**config.mk**
```make
export PLATFORM = asap7
export DESIGN_NAME = branch_predictor_table_flat
export DESIGN_NICKNAME = d
export VERILOG_FILES = /design/src/rtl/branch_predictor_table_if.sv /design/src/rtl/branch_predictor_table.sv /design/src/flat_wrapper.sv
export SDC_FILE = /design/constraint.sdc
export NUM_CORES = 1
export LEC_CHECK = 0
export BUFFER_PORTS_ARGS = -buffer_cell BUFx2_ASAP7_75t_R
export CAP_MARGIN = 10
export CORE_MARGIN = 2.5
export CORE_UTILIZATION = 31
export CORNER = BC
export DETAILED_ROUTE_END_ITERATION = 8
export GPL_ROUTABILITY_DRIVEN = 0
export GPL_TIMING_DRIVEN = 0
export PLACE_DENSITY = 0.63
export SLEW_MARGIN = 10
export SYNTH_ARGS = -nofsm -noshare
export SYNTH_HDL_FRONTEND = slang
export SYNTH_SLANG_ARGS = --single-unit
```
**constraint.sdc**
```tcl
# times in ps, capacitances in fF
create_clock -name clk -period 290 [get_ports clk]
set_clock_uncertainty 10 [all_clocks]
set_input_delay 14.5 -clock clk [delete_from_list [all_inputs] [get_ports clk]]
set_output_delay 14.5 -clock clk [all_outputs]
set_load 1 [all_outputs]
```
**src/rtl/branch_predictor_table_if.sv**
```systemverilog
// Predictor bus: resolution update from the ECR file, flush, issue-stage
// lookup and the table's status/prediction outputs.
interface branch_predictor_table_if;
    typedef struct packed {
        logic        en;
        logic [31:0] pc;
        logic        actual_taken;
    } bp_update_t;

    bp_update_t  bp_update;
    logic        flush_req;
    logic [31:0] lookup_pc;
    logic        pred_taken;
    logic        ready;
    logic [31:0] upd_count;
    logic [31:0] drop_count;

    modport master (
        output bp_update, flush_req, lookup_pc,
        input  pred_taken, ready, upd_count, drop_count
    );

    modport slave (
        input  bp_update, flush_req, lookup_pc,
        output pred_taken, ready, upd_count, drop_count
    );
endinterface

```
**src/rtl/branch_predictor_table.sv**
```systemverilog
// Table of 2-bit saturating direction counters indexed by pc[IDX_W+1:2].
// After reset or flush the table is swept to INIT_CTR one entry per cycle;
// predictions are valid (ready=1) only once the sweep has finished.
module branch_predictor_table #(
    parameter int         NUM_ENTRIES = 64,
    parameter logic [1:0] INIT_CTR    = 2'b01
) (
    input logic                     clk,
    input logic                     rst_n,
    branch_predictor_table_if.slave bp
);
    localparam int               IDX_W    = $clog2(NUM_ENTRIES);
    localparam logic [IDX_W-1:0] LAST_IDX = IDX_W'(NUM_ENTRIES - 1);

    typedef enum logic {
        ST_INIT = 1'b0,
        ST_RUN  = 1'b1
    } state_t;

    state_t           state_q, state_d;
    logic [IDX_W-1:0] init_ptr_q, init_ptr_d;
    logic [31:0]      upd_count_q, upd_count_d;
    logic [31:0]      drop_count_q, drop_count_d;
    logic [1:0]       ctr_q [NUM_ENTRIES];
    logic [1:0]       ctr_d [NUM_ENTRIES];

    logic [IDX_W-1:0] upd_idx;
    logic [IDX_W-1:0] lookup_idx;
    logic [1:0]       upd_val;

    function automatic logic [1:0] sat_ctr(input logic [1:0] ctr, input logic taken);
        if (taken) begin
            return (ctr == 2'b11) ? 2'b11 : ctr + 2'b01;
        end
        return (ctr == 2'b00) ? 2'b00 : ctr - 2'b01;
    endfunction

    // Word-aligned PC index; upper PC bits are dropped so distant branches alias.
    assign upd_idx    = IDX_W'(bp.bp_update.pc >> 2);
    assign lookup_idx = IDX_W'(bp.lookup_pc >> 2);
    assign upd_val    = sat_ctr(ctr_q[upd_idx], bp.bp_update.actual_taken);

    // Next state: INIT sweep writes, RUN updates, drop/update counting, flush restart.
    always_comb begin
        state_d      = state_q;
        init_ptr_d   = init_ptr_q;
        upd_count_d  = upd_count_q;
        drop_count_d = drop_count_q;
        ctr_d        = ctr_q;
        case (state_q)
            ST_INIT: begin
                ctr_d[init_ptr_q] = INIT_CTR;
                init_ptr_d        = init_ptr_q + IDX_W'(1);
                if (bp.bp_update.en) begin
                    drop_count_d = drop_count_q + 32'd1;
                end
                if (init_ptr_q == LAST_IDX) begin
                    state_d = ST_RUN;
                end
            end
            ST_RUN: begin
                if (bp.bp_update.en) begin
                    ctr_d[upd_idx] = upd_val;
                    upd_count_d    = upd_count_q + 32'd1;
                end
            end
            default: begin
                state_d = ST_INIT;
            end
        endcase
        // A flush still lets this cycle's RUN update land; only the sweep restarts.
        if (bp.flush_req) begin
            state_d    = ST_INIT;
            init_ptr_d = '0;
        end
    end

    // Control registers, cleared asynchronously so reset aborts activity at once.
    always_ff @(posedge clk or negedge rst_n) begin
        if (!rst_n) begin
            state_q      <= ST_INIT;
            init_ptr_q   <= '0;
            upd_count_q  <= '0;
            drop_count_q <= '0;
        end else begin
            state_q      <= state_d;
            init_ptr_q   <= init_ptr_d;
            upd_count_q  <= upd_count_d;
            drop_count_q <= drop_count_d;
        end
    end

    // Counter storage is unreset; the INIT sweep gives it defined contents.
    always_ff @(posedge clk) begin
        ctr_q <= ctr_d;
    end

    // Prediction with same-cycle bypass of an update hitting the looked-up entry.
    always_comb begin
        bp.pred_taken = 1'b0;
        if (state_q == ST_RUN) begin
            if (bp.bp_update.en && (upd_idx == lookup_idx)) begin
                bp.pred_taken = upd_val[1];
            end else begin
                bp.pred_taken = ctr_q[lookup_idx][1];
            end
        end
    end

    assign bp.ready      = (state_q == ST_RUN);
    assign bp.upd_count  = upd_count_q;
    assign bp.drop_count = drop_count_q;
endmodule

```
**src/flat_wrapper.sv**
```systemverilog
// flat-port wrapper written by rule: the top's interface ports become plain ports
module branch_predictor_table_flat 
#(
    parameter int         NUM_ENTRIES = 64,
    parameter logic [1:0] INIT_CTR    = 2'b01
)
  (clk, rst_n, bp_bp_update, bp_flush_req, bp_lookup_pc, bp_pred_taken, bp_ready, bp_upd_count, bp_drop_count);
  branch_predictor_table_if bp_i ();
  input logic clk;
  input logic rst_n;
  input wire logic [$bits(bp_i.bp_update)-1:0] bp_bp_update;
  input wire logic [$bits(bp_i.flush_req)-1:0] bp_flush_req;
  input wire logic [$bits(bp_i.lookup_pc)-1:0] bp_lookup_pc;
  output wire logic [$bits(bp_i.pred_taken)-1:0] bp_pred_taken;
  output wire logic [$bits(bp_i.ready)-1:0] bp_ready;
  output wire logic [$bits(bp_i.upd_count)-1:0] bp_upd_count;
  output wire logic [$bits(bp_i.drop_count)-1:0] bp_drop_count;
  assign bp_i.bp_update = bp_bp_update;
  assign bp_i.flush_req = bp_flush_req;
  assign bp_i.lookup_pc = bp_lookup_pc;
  assign bp_pred_taken = bp_i.pred_taken;
  assign bp_ready = bp_i.ready;
  assign bp_upd_count = bp_i.upd_count;
  assign bp_drop_count = bp_i.drop_count;
  branch_predictor_table #(.NUM_ENTRIES(NUM_ENTRIES), .INIT_CTR(INIT_CTR)) u_core (.clk(clk), .rst_n(rst_n), .bp(bp_i));
endmodule
```
=== Yosys cells after proc, flatten, opt, wreduce, memory -nomap -nowiden ===
Index checks and enable logic that the tools add are counted.

* Add/subtract/negate cells: 5
* Muxes and demuxes: 25
* Magnitude comparators: 5
* Reductions and logical operators: 6
* Equal/unequal tests: 5
* Bitwise gates (word level): 7

{| class="wikitable"
|+ Operators by type and width
! kind !! count
|-
| $pmux 128 s2 || 1
|-
| $bwmux 128 || 1
|-
| $mux 128 || 1
|-
| $add 32x1->32 const B || 2
|-
| $and 64x64->64 || 1
|-
| $not 64->64 || 1
|-
| $or 64x64->64 || 1
|-
| $bmux 2 s6 || 2
|-
| $demux 2 s6 || 2
|-
| $ge 7x7->1 const B || 3
|-
| $not 6->7 || 3
|-
| $mux 2 || 10
|-
| $lt 7x1->1 const B || 2
|-
| $mux 6 || 2
|-
| $add 6x1->6 const B || 1
|-
| $eq 6x6->1 || 1
|-
| $eq 6x6->1 const B || 1
|-
| $mux 1 || 6
|-
| $ne 2x2->1 const B || 2
|-
| $reduce_and 2->1 || 2
|-
| $logic_and 1x1->1 || 3
|-
| $add 2x1->2 const B || 1
|-
| $eq 2x2->1 const B || 1
|-
| $logic_not 2->1 || 1
|-
| other kinds (2) || 2
|}

* Register bits after elaboration: 199
* Input bits: 69

=== Depth between registers and ports, before layout ===
Gate-level depths: netlist of run 1.

* Depth after elaboration: 11
* Gate-level depth with buffers: 14
* Depth with buffers taken out: 8

=== Worst setup path after synthesis of run 1 ===
No wires, ideal clock.

* Path kind: reg2reg
* Start point: register u_core.upd_count_q[3], in the netlist u_core.bp.upd_count[3]
* End point: register u_core.upd_count_q[27], in the netlist u_core.bp.upd_count[27]
* Library setup time: 14.7 ps
* Slack: 4.6 ps
* Stages on the path, launching flop included: 9
* Path buffers: 0
* Arrival time: 260.7 ps
* Path through: DFFASRHQNx1 -> OR4x1 -> OR3x1 -> OR3x1 -> OR3x1 -> OR3x1 -> OR2x2 -> OR3x1 -> XNOR2x2

* Cells in the longest elaborated chain, start to end: 1

{| class="wikitable"
|+ Ends and longest elaborated chain
! what !! RTL line !! RTL
|-
| start, declared || branch_predictor_table.sv:22 || <nowiki>logic [31:0] upd_count_q, upd_count_d;</nowiki>
|-
| start signal, assigned || branch_predictor_table.sv:88 || <nowiki>upd_count_q <= upd_count_d;</nowiki>
|-
| $add 32x1->32 || branch_predictor_table.sv:64 || <nowiki>upd_count_d = upd_count_q + 32'd1;</nowiki>
|}

No other way between the ends.
A chain may end at the register's enable or synchronous reset.

=== Final worst setup path of run 1 ===
* Start point: register u_core.ctr_q[113] in the netlist's numbering
* End point: output port bp_pred_taken

* Cells in the longest elaborated chain, start to end: 9

{| class="wikitable"
|+ Ends and longest elaborated chain
! what !! RTL line !! RTL
|-
| start, declared || branch_predictor_table.sv:24 || <nowiki>logic [1:0] ctr_q [NUM_ENTRIES];</nowiki>
|-
| start signal, assigned || branch_predictor_table.sv:95 || <nowiki>ctr_q <= ctr_d;</nowiki>
|-
| $bmux 2 s6 || branch_predictor_table.sv:41 || <nowiki>assign upd_val = sat_ctr(ctr_q[upd_idx], bp.bp_update.actual_taken);</nowiki>
|-
| $mux 2 (implied by the code) (2 in series) || branch_predictor_table.sv:41 ||
|-
| $add 2x1->2 / $eq 2x2->1 (equally long branches) || branch_predictor_table.sv:33 || <nowiki>return (ctr == 2'b11) ? 2'b11 : ctr + 2'b01;</nowiki>
|-
| $mux 2 || branch_predictor_table.sv:33 ||
|-
| $mux 2 || branch_predictor_table.sv:32 || <nowiki>if (taken) begin</nowiki>
|-
| $mux 2 || branch_predictor_table.sv:35 || <nowiki>return (ctr == 2'b00) ? 2'b00 : ctr - 2'b01;</nowiki>
|-
| $mux 1 (*) || branch_predictor_table.sv:102 || <nowiki>if (bp.bp_update.en && (upd_idx == lookup_idx)) begin</nowiki>
|-
| $mux 1 (*) || branch_predictor_table.sv:101 || <nowiki>if (state_q == ST_RUN) begin</nowiki>
|-
| end, declared || flat_wrapper.sv:14 || <nowiki>output wire logic [$bits(bp_i.pred_taken)-1:0] bp_pred_taken;</nowiki>
|}

Every way passes the cells marked *; elsewhere a longest branch is shown, timed or not. The select of a mux whose other input is x is not followed.

==> impl_metrics.toml, run 1 <==
[critical_path]
reg2reg_depth = 9
crit_type = "register to primary output"
path_max_fanout = 6
r2r-start = "u_core.bp.ready"
endpoint_kind = "primary output"
required_ps = 266
cp.arrival_ps = 311
critPathLaunchType = "register"
r2r-end = "u_core.bp.drop_count[31]"
rrSetupSlack_ps = -14

[sta]
timing.final.ws_setup_ps = -46.0
rsz0062_at_grt = "yes"
final_max_slew_viol_count = 0
worst_pin_slew_ps = 253
max_freq_ghz = 2.98
period_share_pct = 116
fin_setup_tns_ps = -312
finalHoldViolations = 0
finalCriticalPeriod_ps = 336
slew_headroom_pct = 21.0
setup_viol_count_final = 39

[layout]
multi_input_area_sq_um = 115
regArea_sq_um = 64.3
diodes = 0
design_area_sq_um = 227
drive_gt1_share_pct = 39.5
fillers = 2906
fin_nets = 1889
syn2layout_area_growth_pct = 14.7

[clock_tree]
cts-root-buf = "BUFx8"
htreeDepth = 4
clkTransAtPathRegs_ps = 13
cts_sinks = 199
cts_buffers = 17
clock_latency_ps = 74
cts_tree = "done"
cts_buffer_depth = 2

[floorplan]
io_pins = 135
coreArea_sq_um = 625
die_h_um = 30.2
initial_core_util_pct = 31.6
die_x_um = 30.2
rows = 92
die-area_sq_um = 914

[route]
wl_m4_um = 991
drc = 0
final_antenna_net_count = 0
viasPerCell = 8.44
totalWireLength_um = 6710
top_layer = "M6"
dr_total_vias = 17400
post_drt_wl_per_cell_um = 3.25
wl_m2_um = 2360
wl_m3_um = 3140
firstDrtPassIters = 5
drtIter0Drc = 506

[placed_design]
hpwl_um = 4690
port_buffers = 75
post_dp_cell_area_sq_um = 213

[synth]
ys.flop_type = "DFFHQNx1"
syn-cell-area_sq_um = 197
synth.distinct_cells = 40
ys_warn_count = 1
syn-mean-instance-area_sq_um = 0.123
synth_cells = 1601
synth_seq_area_share_pct = 32.5
ys_async_sr_fraction_pct = 35.7
ys_ff_latch = 199

[power_and_ir_drop]
ir_drop_mv = 8.06
p_leak_uw = 0.141
powerDensity_mw_per_mm2 = 14000

[global_route]
grt.total_usage_pct = 8.39
grt_pass1_wl_um = 9350
grt_max_degree = 72
grt_pass1_vias = 14500
gr-total-overflow = 0

[run_status]
violations = "setup timing"
status = "finished, violations left"

[worst_hold_path]
hold_class = "primary input to async pin"

[flow_run]
cap_violations = 0
[Yosys cell counts (3+ instances only)]
cell	n	share of area [%]
AO221x1	64	4.7
AOI22x1	4	0.30
AO22x1	9	0.60
AO222x2	4	0.35
OA31x2	4	0.44
AO32x1	16	0.95
AND4x1	3	0.16
AND3x1	26	1.2
BUFx3	8	0.35
XNOR2x2	57	4.6
OA211x2	132	7.8
OA21x2	153	7.9
OR4x1	38	2.0
OAI21x1	9	0.53
BUFx2	106	3.9
OR2x2	29	1.3
AOI21x1	8	0.47
OAI22x1	21	1.6
INVx1	203	4.5
OR3x1	159	7.0
DFFHQNx1	128	19
OA22x2	7	0.52
BUFx6f	10	0.74
AOI211x1	12	1.1
AO21x1	58	2.6
AND2x2	29	1.3
NAND2x1	85	3.8
DFFASRHQNx1	71	14
NOR2x1	134	5.9
[power breakdown]
part	internal (uW)	switching (uW)	total, uW
registers	1090	102	1200
logic	396	407	802
clock network	701	468	1170
total	2190	976	3170
[stage by stage]
step / power, uW / cells / utilization [%] / hold WS, ps / worst slack [ps]
2_1_floorplan: 1830 / 1671 / - / -12.4 / 4.59
3_3_place_gp: 1970 / 1977 / 34.0 / 20.8 / -29.3
3_5_place_dp: 1980 / 1977 / 34.0 / 20.9 / -25.9
4_1_cts: 3140 / 2039 / 35.8 / 0.166 / -41.4
5_1_grt: 3240 / 2064 / 36.2 / 3.73 / -55.2
6_report: 3170 / 2064 / 36.2 / 1.76 / -46.0
[worst max-delay path by stage]
stage / from / endpoint / slack (ps) / cells after the start
after global routing: u_core.ctr_q[113] / bp_pred_taken / -55 / 9
after detailed placement: bp_bp_update[5] / u_core.ctr_q[66] / -26 / 12
after CTS: u_core.ctr_q[91] / bp_pred_taken / -41 / 10
after global placement: bp_bp_update[5] / u_core.ctr_q[66] / -29 / 12
final: u_core.ctr_q[113] / bp_pred_taken / -46 / 9
after floorplan: u_core.bp.upd_count[3] / u_core.bp.upd_count[27] / 5 / 8
[registers in the layout, summed over array words and instances (netlist names)]
name / cells
u_core.bp.upd_count: 32
u_core.ctr_q: 128
u_core.bp.ready: 1
u_core.init_ptr_q: 6
u_core.bp.drop_count: 32
[per-layer routing]
metal	global-route usage [%]	vias to the layer above
M1	-	5995
M2	18.8	9547
M3	16.6	1699
M4	3.40	168
M5	2.02	4
M6	0	0
M7	0	-
[layout by cell type (no fill, tap or decap), types with 21 or more instances in the layout]
master / netlist / final
AND2x2: 29 / 29
AND3x1: 26 / 26
AO21x1: 58 / 57
AO221x1: 64 / 64
BUFx2: 106 / 186
BUFx3: 8 / 49
DFFASRHQNx1: 71 / 71
DFFHQNx1: 128 / 126
INVx1: 203 / 202
NAND2x1: 85 / 84
NOR2x1: 134 / 134
OA211x2: 132 / 132
OA21x2: 153 / 153
OAI22x1: 21 / 21
OR2x2: 29 / 28
OR3x1: 159 / 153
OR4x1: 38 / 37
TIEHIx1: 1 / 71
XNOR2x2: 57 / 57
[critical path, cell delays in order, from the launching register on]
cell	delay (ps)
DFFHQNx1	43
INVx1	10
AO22x1	20
AO222x2	28
OA21x2	18
OR4x1	30
OA21x2	26
AO21x2	22
AO32x1	24
BUFx3	14
[final cells by class]
| class | count | share of cell area [%] |
|---|---|---|
| tie | 71 | 1.37 |
| tap | 231 | 2.97 |
| clock buffer | 23 | 2.99 |
| sequential | 199 | 28.4 |
| multi-input combinational | 1072 | 50.6 |
| timing repair buffer | 134 | 4.83 |
| buffer | 121 | 4.46 |
| clock inverter | 9 | 0.457 |
| inverter | 204 | 3.95 |
[cells by family after synthesis]
family | Yosys count | share of synthesized area (%)
simple gates | 509 | 23.0
flops | 199 | 32.5
other cells | 1 | 0.0222
buf+inv | 329 | 9.59
compound gates | 505 | 30.2
xor+xnor | 57 | 4.63
fa+ha+maj | 1 | 0.0665
[what timing repair did]
item	CTS	global route
setup buffers	19	24
cloned	3	1
endpoints found under the hold margin	51	3
pin swaps	21	24
hold buffers	9	3
endpoints found under the setup margin	28	61
resized for setup	19	21
No activity file was read; power rests on OpenSTA's default activity.
==> run 2, diff against run 1 <==
--- a/config.mk
+++ b/config.mk
@@ -7,7 +7,7 @@
 export LEC_CHECK = 0
 export BUFFER_PORTS_ARGS = -buffer_cell BUFx2_ASAP7_75t_R
 export CAP_MARGIN = 10
-export CORE_MARGIN = 2.5
+export CORE_ASPECT_RATIO = 0.8
 export CORE_UTILIZATION = 31
 export CORNER = BC
 export DETAILED_ROUTE_END_ITERATION = 8
==> impl_metrics.toml, run 2 (synthesis results as in run 1) <==
[critical_path]
r2r-end = "u_core.ctr_q[51]"
crit_type = "register to primary output"
reg2reg_depth = 11
r2r-start = "u_core.ctr_q[91]"
rrSetupSlack_ps = -7
critPathLaunchType = "register"
required_ps = 266
endpoint_kind = "primary output"
cp.arrival_ps = 305
path_max_fanout = 3

[floorplan]
io_pins = 135
die-area_sq_um = 743
die_h_um = 24.6
initial_core_util_pct = 31.3
coreArea_sq_um = 632
rows = 83
die_x_um = 30.2

[layout]
syn2layout_area_growth_pct = 13.3
final_util_pct = 35.4
largest_register = "u_core.ctr_q"
largest_reg_flops = 128
drive_gt1_share_pct = 38.9
fin_nets = 1878
diodes = 0
mostFrequentLayoutCell = "INVx1"
final_cell_mix = "202 x INVx1, 190 x BUFx2, 155 x OR3x1, 153 x OA21x2, 134 x NOR2x1"

[global_route]
m3_usage_pct = 18.6
grtUsagem2_pct = 24.2
grt_pass1_vias = 14500
grt_busiest_layer = "M2"
grt_max_degree = 72
grt.total_usage_pct = 10.1
grt_util_m4_pct = 4.99
gr-total-overflow = 0
grt_pass1_wl_um = 9170

[route]
totalWireLength_um = 6500
post_drt_wl_per_cell_um = 3.20
firstDrtPassIters = 4
drtIter0Drc = 486
drc = 0
final_antenna_net_count = 0
dr_total_vias = 17400
viasPerCell = 8.58

[run_status]
violations = "hold timing, setup timing"
status = "finished, violations left"

[sta]
final_max_slew_viol_count = 0
finalCriticalPeriod_ps = 330
max_freq_ghz = 3.03
whs_ps = -9.04
rsz0062_at_grt = "yes"
worst_pin_slew_ps = 268
period_share_pct = 114
finalHoldViolations = 6
setup_viol_count_final = 28
slew_headroom_pct = 16.3
timing.final.ws_setup_ps = -39.6

[clock_tree]
clock_latency_ps = 65
htreeDepth = 4
cts_buffer_depth = 2
cts_sinks = 199
cts-root-buf = "BUFx8"
cts_tree = "done"
cts_buffers = 17
clkTransAtPathRegs_ps = 14

[placed_design]
port_buffers = 75
hpwl_um = 4560

[flow_run]
cap_violations = 0

[power_and_ir_drop]
ir_drop_mv = 6.02
powerDensity_mw_per_mm2 = 13900
p_leak_uw = 0.139

[worst_hold_path]
hold_class = "primary input to async pin"
-- run 2: critical path, cell delays in order, from the launching register on --
cell      delay (ps)
DFFHQNx2          46
NOR2x1            11
AO21x1            16
AO222x2           29
OA21x2            18
OR4x1             30
OR3x1             26
AO21x1            22
AO32x1            27
BUFx3             14
-- run 2: worst max-delay path by stage --
stage / start / to / slack, ps / cells past startpoint
6_report: u_core.ctr_q[125] / bp_pred_taken / -40 / 9
5_1_grt: u_core.ctr_q[119] / bp_pred_taken / -45 / 9
4_1_cts: u_core.ctr_q[91] / bp_pred_taken / -49 / 10
3_5_place_dp: bp_bp_update[5] / u_core.ctr_q[55] / -26 / 12
3_3_place_gp: bp_bp_update[5] / u_core.ctr_q[71] / -25 / 12
2_1_floorplan: u_core.bp.upd_count[3] / u_core.bp.upd_count[27] / 5 / 8
-- run 2: final cells by class --
class / instances / area, sq um
Tap cell: 208 / 6.07
Buffer: 122 / 10.0
Sequential cell: 199 / 64.3
Multi-Input combinational cell: 1072 / 114
Clock inverter: 5 / 0.437
Clock buffer: 27 / 6.75
Tie cell: 71 / 3.11
Timing Repair Buffer: 122 / 9.72
Inverter: 204 / 8.97
Fill cell: 2956 / 408
-- run 2: routing by layer --
metal | wire, um | vias to the layer above
M7 | 0 | -
M4 | 1110 | 211
M6 | 7 | 0
M3 | 2870 | 1816
M1 | - | 5974
M2 | 2350 | 9403
M5 | 167 | 10
-- run 2: where the power goes --
group | internal [uW] | switching (uW)
Sequential | 1090 | 104
Combinational | 396 | 407
Clock | 659 | 444
-- run 2: through the flow --
step	setup TNS, ps	total power (uW)	std cells	cell area [sq um]	setup slack, ps
6_report	-180	3100	2030	224	-39.6
5_1_grt	-284	3170	2030	224	-45.2
2_1_floorplan	0	1830	1671	201	4.59
3_5_place_dp	-2308	1980	1954	212	-26.4
3_3_place_gp	-2188	1970	1954	212	-25.1
4_1_cts	-304	3080	2013	222	-49.4
-- run 2: repair_timing --
item	CTS	global route
endpoints found under the setup margin	37	52
cloned	0	2
endpoints found under the hold margin	59	0
hold buffers	11	0
setup buffers	17	18
pin swaps	10	18
gates resized for setup	16	12
==> run 3, diff against run 2 <==
--- a/config.mk
+++ b/config.mk
@@ -8,12 +8,14 @@
 export BUFFER_PORTS_ARGS = -buffer_cell BUFx2_ASAP7_75t_R
 export CAP_MARGIN = 10
 export CORE_ASPECT_RATIO = 0.8
+export CORE_MARGIN = 0.5
 export CORE_UTILIZATION = 31
 export CORNER = BC
 export DETAILED_ROUTE_END_ITERATION = 8
 export GPL_ROUTABILITY_DRIVEN = 0
 export GPL_TIMING_DRIVEN = 0
-export PLACE_DENSITY = 0.63
+export PLACE_DENSITY = 0.62
+export SKIP_CTS_REPAIR_TIMING = 1
 export SLEW_MARGIN = 10
 export SYNTH_ARGS = -nofsm -noshare
 export SYNTH_HDL_FRONTEND = slang
==> impl_metrics.toml, run 3 (synthesis results as in run 1) <==
[run_status]
status = "finished, violations left"
violations = "setup timing"

[route]
post_drt_wl_per_cell_um = 3.21
drtIter0Drc = 501
dr_total_vias = 17500
viasPerCell = 8.62
drc = 0
final_antenna_net_count = 0
totalWireLength_um = 6540
firstDrtPassIters = 5

[floorplan]
die_h_um = 23.6
io_pins = 135
coreArea_sq_um = 630
initial_core_util_pct = 31.3
die_x_um = 29.2
rows = 83
die-area_sq_um = 689

[clock_tree]
cts_buffer_depth = 2
cts-root-buf = "BUFx8"
cts_buffers = 17
htreeDepth = 4
clkTransAtPathRegs_ps = 14
clock_latency_ps = 67
cts_tree = "done"
cts_sinks = 199

[sta]
whs_ps = 4.41
finalHoldViolations = 0
worst_pin_slew_ps = 86.3
finalCriticalPeriod_ps = 345
setup_viol_count_final = 32
slew_headroom_pct = 73.0
rsz0062_at_grt = "yes"
timing.final.ws_setup_ps = -54.7
final_max_slew_viol_count = 0
period_share_pct = 119
max_freq_ghz = 2.90

[critical_path]
critPathLaunchType = "register"
cpMostUsedCell = "BUFx3"
crit_type = "register to primary output"
endpoint_kind = "primary output"
cpPeakStageDelay_ps = 45
required_ps = 266
cp_top_family = "compound AO/OA/AOI/OAI gates"
crit_slowest_cell = "DFFHQNx1"
critPathBufInv = 2
cp.arrival_ps = 320
path_max_fanout = 6
crit_chain = "NOR2x1 -> AO21x1 -> AO222x2 -> OA21x2 -> OR4x1 -> OR3x1 -> BUFx3 -> AO21x2 -> AO32x1 -> BUFx3"

[layout]
fillers = 2993
mostFrequentLayoutCell = "INVx1"
largest_register = "u_core.ctr_q"
largest_reg_flops = 128
fin_nets = 1882
final_util_pct = 35.8
final_cell_mix = "202 x INVx1, 193 x BUFx2, 155 x OR3x1, 153 x OA21x2, 134 x NOR2x1"
diodes = 0
syn2layout_area_growth_pct = 14.4
drive_gt1_share_pct = 39.0
design_area_sq_um = 226

[power_and_ir_drop]
ir_drop_mv = 5.78
powerDensity_mw_per_mm2 = 14100
p_leak_uw = 0.141

[global_route]
grt_max_degree = 72
grt_pass1_vias = 14700
grt_pass1_wl_um = 9150
gr-total-overflow = 0
grt.total_usage_pct = 11.1

[worst_hold_path]
hold_class = "primary input to register"

[placed_design]
post-place-ws_ps = -32.0
hpwl_um = 4570
port_buffers = 75
post_dp_cell_area_sq_um = 212

[flow_run]
cap_violations = 0
==> run 3: worst paths after layout <==
check	startpoint	to	slack (ps)	cells past startpoint
worst max-delay path	u_core.ctr_q[119]	bp_pred_taken	-55	10
worst min-delay path	bp_bp_update[0]	u_core.ctr_q[2]	4	4
worst max register to register	u_core.ctr_q[119]	u_core.ctr_q[25]	-4	11
worst min register to register	u_core.bp.upd_count[7]	u_core.bp.upd_count[7]	37	1
max in group asynchronous	rst_n	u_core.bp.upd_count[2]	166	9
min in group asynchronous	rst_n	u_core.bp.drop_count[14]	12	7
==> run 3: through the flow <==
stage | power [uW] | std cells | setup TNS [ps]
after floorplan | 1830 | 1671 | 0
after global placement | 1970 | 1954 | -2399
after detailed placement | 1980 | 1954 | -2614
after CTS | 3160 | 1986 | -460
after global routing | 3250 | 2034 | -109
final | 3180 | 2034 | -138
==> run 3: power breakdown <==
group          total (uW)  internal, uW  switching (uW)
clock network        1200           700             497
registers            1200          1090             108
logic                 787           390             397
==> run 3: routing by layer <==
metal | part of all wire, % | global-route usage (%) | up-vias | wire length [um]
M7 | 0 | 0 | - | 0
M6 | 0.17 | 0 | 0 | 11
M5 | 3.0 | 2.86 | 10 | 194
M4 | 17 | 5.61 | 219 | 1090
M3 | 45 | 20.4 | 1808 | 2920
M2 | 35 | 25.7 | 9510 | 2320
M1 | - | - | 5982 | -
==> run 3: final cells by class <==
cell class,count,area (sq um),share of cell area (%)
Buffer,124,10.4,4.60
Clock buffer,20,6.62,2.93
Clock inverter,12,1.88,0.833
Inverter,204,8.95,3.96
Multi-Input combinational cell,1072,114,50.7
Sequential cell,199,64.3,28.5
Tap cell,208,6.07,2.69
Tie cell,71,3.11,1.37
Timing Repair Buffer,124,10.1,4.49
==> run 3: worst register-to-register path, delay by kind of cell (launching register included) <==
| family | cells | stage delay [ps] |
|---|---|---|
| AO/OA/AOI/OAI | 5 | 111 |
| AND/OR/NAND/NOR | 3 | 63 |
| flip-flops | 1 | 45 |
| buffers and inverters | 3 | 59 |
